$ cat src/rtl/uart_host_ldr.sv
// Host-side initiator of the UART RAM-load protocol.
// Emits CPU_RST, CONF_WR, 8 config bytes and DATA_WR/DATA_RD. In load mode it
// then forwards the payload and sends CPU_RUN. In readback mode it collects len
// bytes from the rx side, with an inter-byte timeout.
`timescale 1ns/1ps
module uart_host_ldr #(
  parameter int XLEN        = 32,
  parameter int TIMEOUT_CYC = 1000000
) (
  input  logic            clk_i,
  input  logic            rst_n_i,
  input  logic            start_i,
  input  logic            mode_i,
  input  logic [XLEN-1:0] base_addr_i,
  input  logic [XLEN-1:0] len_i,
  input  logic [7:0]      src_data_i,
  input  logic            src_vld_i,
  output logic            src_rdy_o,
  output logic [7:0]      tx_data_o,
  output logic            tx_vld_o,
  input  logic            tx_rdy_i,
  input  logic [7:0]      rx_data_i,
  input  logic            rx_vld_i,
  output logic            rx_rdy_o,
  output logic [7:0]      rd_data_o,
  output logic            rd_vld_o,
  output logic            busy_o,
  output logic            done_o,
  output logic            err_o
);

  localparam int            TW       = $clog2(TIMEOUT_CYC + 1);
  localparam logic [TW-1:0] TMO_LAST = TW'(TIMEOUT_CYC - 1);
  localparam logic [7:0]    CPU_RST  = 8'h2A;
  localparam logic [7:0]    CPU_RUN  = 8'h2B;
  localparam logic [7:0]    CONF_WR  = 8'h2C;
  localparam logic [7:0]    DATA_WR  = 8'h2E;
  localparam logic [7:0]    DATA_RD  = 8'h2F;

  typedef enum logic [3:0] {
    S_IDLE, S_CMD_RST, S_CMD_CONF, S_CONF_B, S_CMD_DATA,
    S_PAYLOAD, S_CMD_RUN, S_RDBACK, S_DONE, S_ERR
  } state_t;

  state_t          state_q, state_d;
  logic [2:0]      idx_q, idx_d;
  logic            mode_q;
  logic [XLEN-1:0] base_q, lenm1_q, cnt_q;
  logic [7:0]      tx_byte_q, tx_ld_byte;
  logic            tx_pend_q, tx_ld;
  logic            tx_armed_q, tx_low_q;
  logic [7:0]      rd_data_q;
  logic            rd_vld_q, rx_rdy_q;
  logic [TW-1:0]   tmo_q;
  logic            tx_acc, src_acc, rx_acc, cnt_zero, rd_take;

  // Config field: base address then (len-1), both little-endian.
  function automatic logic [7:0] cfg_byte(input logic [2:0] idx, input logic [31:0] base,
                                          input logic [31:0] lenm1);
    logic [63:0] cfg;
    cfg = {lenm1, base};
    return cfg[{idx, 3'b000} +: 8];
  endfunction

  assign cnt_zero  = (cnt_q == '0);
  assign tx_vld_o  = tx_pend_q && tx_armed_q;
  assign tx_data_o = tx_byte_q;
  assign tx_acc    = tx_vld_o && tx_rdy_i;
  assign src_rdy_o = (state_q == S_PAYLOAD) && !tx_pend_q && !cnt_zero;
  assign src_acc   = src_vld_i && src_rdy_o;
  assign rx_rdy_o  = rx_rdy_q;
  assign rx_acc    = rx_vld_i && rx_rdy_q;
  assign rd_take   = (state_q == S_RDBACK) && rx_acc && !cnt_zero;
  assign rd_data_o = rd_data_q;
  assign rd_vld_o  = rd_vld_q;
  assign busy_o    = !(state_q inside {S_IDLE, S_DONE, S_ERR});
  assign done_o    = (state_q == S_DONE);
  assign err_o     = (state_q == S_ERR);

  // FSM state register.
  always_ff @(posedge clk_i or negedge rst_n_i) begin
    if (!rst_n_i) state_q <= S_IDLE;
    else          state_q <= state_d;
  end

  // Next state and the byte to queue for tx when a state is entered.
  always_comb begin
    state_d    = state_q;
    idx_d      = idx_q;
    tx_ld      = 1'b0;
    tx_ld_byte = 8'h00;
    case (state_q)
      S_IDLE: if (start_i) begin
        if (len_i == '0) state_d = S_ERR;
        else begin
          state_d = S_CMD_RST; tx_ld = 1'b1; tx_ld_byte = CPU_RST;
        end
      end
      S_CMD_RST: if (tx_acc) begin
        state_d = S_CMD_CONF; tx_ld = 1'b1; tx_ld_byte = CONF_WR;
      end
      S_CMD_CONF: if (tx_acc) begin
        state_d = S_CONF_B; idx_d = 3'd0; tx_ld = 1'b1;
        tx_ld_byte = cfg_byte(3'd0, 32'(base_q), 32'(lenm1_q));
      end
      S_CONF_B: if (tx_acc) begin
        tx_ld = 1'b1;
        if (idx_q == 3'd7) begin
          state_d = S_CMD_DATA; tx_ld_byte = mode_q ? DATA_RD : DATA_WR;
        end else begin
          idx_d = idx_q + 3'd1;
          tx_ld_byte = cfg_byte(idx_q + 3'd1, 32'(base_q), 32'(lenm1_q));
        end
      end
      S_CMD_DATA: if (tx_acc) state_d = mode_q ? S_RDBACK : S_PAYLOAD;
      S_PAYLOAD: begin
        if (src_acc) begin
          tx_ld = 1'b1; tx_ld_byte = src_data_i;
        end else if (tx_acc && cnt_zero) begin
          state_d = S_CMD_RUN; tx_ld = 1'b1; tx_ld_byte = CPU_RUN;
        end
      end
      S_CMD_RUN: if (tx_acc) state_d = S_DONE;
      S_RDBACK: begin
        if (cnt_zero)                          state_d = S_DONE;
        else if (!rx_acc && tmo_q == TMO_LAST) state_d = S_ERR;
      end
      S_DONE:  state_d = S_IDLE;
      S_ERR:   state_d = S_IDLE;
      default: state_d = S_IDLE;
    endcase
  end

  // Pending tx byte; ready must go low then high again before the next byte is shown.
  always_ff @(posedge clk_i or negedge rst_n_i) begin
    if (!rst_n_i) begin
      tx_byte_q <= 8'h00; tx_pend_q <= 1'b0; tx_armed_q <= 1'b1; tx_low_q <= 1'b0;
    end else begin
      if (tx_ld) begin
        tx_byte_q <= tx_ld_byte; tx_pend_q <= 1'b1;
      end else if (tx_acc) begin
        tx_pend_q <= 1'b0;
      end
      if (tx_acc) begin
        tx_armed_q <= 1'b0; tx_low_q <= 1'b0;
      end else if (!tx_armed_q) begin
        if (!tx_rdy_i)     tx_low_q <= 1'b1;
        else if (tx_low_q) tx_armed_q <= 1'b1;
      end
    end
  end

  // Request capture and the shared payload/readback byte counter.
  always_ff @(posedge clk_i or negedge rst_n_i) begin
    if (!rst_n_i) begin
      mode_q <= 1'b0; base_q <= '0; lenm1_q <= '0; cnt_q <= '0; idx_q <= 3'd0;
    end else begin
      idx_q <= idx_d;
      if (state_q == S_IDLE && start_i) begin
        mode_q  <= mode_i;
        base_q  <= base_addr_i;
        lenm1_q <= len_i - XLEN'(1);
        cnt_q   <= len_i;
      end else if (src_acc || rd_take) begin
        cnt_q <= cnt_q - XLEN'(1);
      end
    end
  end

  // Readback capture and inter-byte timeout; rx is always drained once out of reset.
  always_ff @(posedge clk_i or negedge rst_n_i) begin
    if (!rst_n_i) begin
      rx_rdy_q <= 1'b0; rd_vld_q <= 1'b0; rd_data_q <= 8'h00; tmo_q <= '0;
    end else begin
      rx_rdy_q <= 1'b1;
      rd_vld_q <= rd_take;
      if (rd_take) rd_data_q <= rx_data_i;
      if (state_q != S_RDBACK || rx_acc) tmo_q <= '0;
      else                               tmo_q <= tmo_q + TW'(1);
    end
  end

endmodule
$ cat config.mk
export PLATFORM = ihp-sg13g2
export DESIGN_NAME = uart_host_ldr
export DESIGN_NICKNAME = d
export VERILOG_FILES = /design/src/rtl/uart_host_ldr.sv
export SDC_FILE = /design/constraint.sdc
export NUM_CORES = 1
export LEC_CHECK = 0
export ABC_CLOCK_PERIOD_IN_PS = 3600
export BUFFER_PORTS_ARGS = -buffer_cell sg13g2_buf_2
export CORE_UTILIZATION = 63
export DETAILED_ROUTE_END_ITERATION = 6
export GPL_TIMING_DRIVEN = 0
export PLACE_DENSITY = 0.95
export RECOVER_POWER = 25
export SYNTH_ARGS = -nofsm -noshare
export SYNTH_HDL_FRONTEND = slang
export SYNTH_SLANG_ARGS = --single-unit
$ cat constraint.sdc
create_clock -name clk_i -period 3.6 [get_ports clk_i]
set_clock_uncertainty 0.05 [all_clocks]
set_input_delay 0.54 -clock clk_i [delete_from_list [all_inputs] [get_ports clk_i]]
set_output_delay 0.54 -clock clk_i [all_outputs]
set_load 0.05 [all_outputs]
==> flow_metrics.tcl <==
set metrics [dict create \
    status "finished with violations" \
    violations "max-fanout violations" \
    synth_cell_type_count 42 \
    core_sq_um 23080 \
    area_growth_pct 20.45 \
    viasPerCell 7.241 \
    max_freq_mhz 387.1 \
    relSlewSlack_pct 85.77 \
    peakVddDrop_mv 9.588 \
    synth_mux_area_share_pct 9.037 \
    path_clk_slew_ns 0.03 \
    wire_per_inst_microns 35.30 \
    finalCriticalPeriod_ns 2.583 \
    dp_slack_ns 1.320 \
    root_buffer "buf_8" \
    io_buffers 108 \
    hold_viol_final 0 \
    finalCritPeriodShare_pct 71.76 \
    dr.pass1.iters 7 \
    setup_tns_ns 0 \
    yosysSeqAreaShare_pct 48.07 \
    rows 40 \
    clkLatencyLatePin_ns 0.38 \
    final_cell_mix "dfrbpq_1 (145), buf_2 (112), buf_1 (99)" \
    min_path_type "reg2reg" \
    grt_overflow 0 \
    drc_errors 0 \
    final_common_cell "dfrbpq_1" \
    yosys-top-cells-area "dfrbpq_1 (48%), mux2_1 (7.5%), o21ai_1 (4.8%)" \
    yosys.area_share.xor_xnor_pct 4.715 \
    cts_made_buffers 49 \
    nWellTaps 0 \
    dpl_cell_area_sq_um 16220 \
    ant_nets 0 \
    synth_nets 930 \
    die_area_sq_um 35400 \
    antenna_found_initial 0 \
    grt_usage_pct 14.22 \
    post_cts.repair.setup_buffers 0 \
    worstSetupPathType "reg2out" \
    drv_cap 0 \
    crit_fanout 8 \
    drt_iter0_drc 807 \
    cts_resized 0 \
    drv_fanout 1 \
    synth_flop_cell "dfrbpq_1" \
    syn_area_per_cell_sq_um 17.53 \
    fin_ws_ns 1.017 \
    synth_compound_area_share_pct 10.76 \
    cts_sinks 145 \
    setup_viol 0 \
    arrival_ns 1.99 \
    grt_pass1_vias 7639 \
    synthCells 843 \
    place.gp.congestion 0.5844 \
    power.density_nw_per_um2 235.5 \
    grt_pass1_wl_microns 57390 \
    place_inst 1014 \
    required_ns 3.01 \
    die_y_microns 188.2 \
    via_count 7806 \
    cts-htree-levels 5 \
    synth_simple_gate_area_share_pct 20.50 \
    cp-start-kind "register" \
    ys_warn_count 1 \
    yosys_register_bits 145 \
    fin_cells 1078 \
    nNetsFinal 1152 \
    maxSlewViolCount 0 \
    ctsHoldBuffers 0 \
    rsz0062_at_grt "no" \
    layout.cell_area.non_filler_sq_um 17800 \
    synthesis.area_sq_um 14780 \
    synth_comb_area_leader "simple AND/OR/NAND/NOR gates" \
    end_kind "primary output" \
    ios 110 \
    die_w_microns 188.2 \
    leakage_nw 490.5 \
    drt_wl_total_microns 38050 \
    cts_buffer_depth 3 \
    synth_top_area_share_pct 48.07 \
    initial_core_util_pct 64.03 \
    layout-drive-gt1-share_pct 19.57 \
    cts_tree "done" \
    tightestPinTransition_ns 0.3568 \
    grt_max_degree 17 \
    dp_hpwl_microns 25790 \
    synth_largest_area_cell "dfrbpq_1" \
    n_antenna_cell 0 \
]
## cell families (layout without fill, tap and decap cells)
group,after synthesis,in the layout
compound gates,153,153
xor+xnor,48,48
buf+inv,102,337
flops,145,145
mux,67,67
other cells,1,1
simple gates,327,327
## worst max-delay path: stages (launching register included)
cell	delay, ns
dfrbpq_1	0.20
buf_16	0.09
nor4_2	0.22
nand4_1	0.25
buf_4	0.15
buf_1	0.17
nor3_2	0.29
nor3_1	0.10
buf_2	0.16
## power breakdown
part           switching, mW  internal, mW
Combinational         0.0599        0.0382
Sequential          0.000138          2.15
Clock                  0.616          1.33
Total                  0.676          3.51
## worst paths after layout
kind | start | endpoint | slack, ns | depth (start not counted)
min in group asynchronous | rst_n_i | tx_data_o[0] | 0.64 | 3
min reg2reg | lenm1_q[10] | lenm1_q[10] | 0.24 | 2
max | cnt_q[0] | src_rdy_o | 1.02 | 8
min | lenm1_q[10] | lenm1_q[10] | 0.24 | 2
max in group asynchronous | rst_n_i | base_q[21] | 2.14 | 5
max reg2reg | cnt_q[0] | cnt_q[6] | 1.34 | 12
## cells in the mapped netlist, types with 10 or more instances
cell type and instances:
dfrbpq_1 145, o21ai_1 79, nor2_1 72, nand2_1 70
mux2_1 61, inv_1 37, buf_1 36, xnor2_1 29
nor3_1 28, nand3_1 25, a21oi_1 21, a221oi_1 21
and2_1 20, nor2b_1 20, xor2_1 19, nand2b_1 18
a22oi_1 17, a21o_1 13, buf_4 13, nand4_1 13
nor4_1 11, buf_8 10
## per-layer routing
layer   global-route usage, %  part of all wire [%]  wire length [microns]  up-vias
Metal2                  36.91                    47                  17810     3573
Metal5                      0                  0.52                    197        -
Metal4                  2.237                    13                   4840       25
Metal3                  19.97                    40                  15200      681
Metal1                      -                     -                      -     3527
## stage by stage
step	total power, mW	hold slack [ns]	utilization (%)
after floorplan	2.184	0.2103	-
after global placement	2.254	0.2217	68.28
after detailed placement	2.258	0.2313	70.26
after CTS	4.179	0.2403	77.13
after global routing	4.267	0.2583	77.13
final	4.191	0.2428	77.13
## registers in the layout, summed over array words and instances (netlist names), 3 cells and up
register and count:
idx_q 3, state_q 4, cnt_q 32, base_q 32, rd_data_o 8, tmo_q 20
tx_data_o 8, lenm1_q 32
## final cells by class
cell class / count / area (sq um)
tie: 1 / 7.258
buffer: 65 / 812.9
multi-input combinational: 595 / 6653
sequential: 145 / 7103
inverter: 37 / 201.4
fill: 824 / 5278
clock buffer: 49 / 1504
timing repair buffer: 171 / 1437
clock inverter: 15 / 81.65
Power figures use the tool's default switching activity.
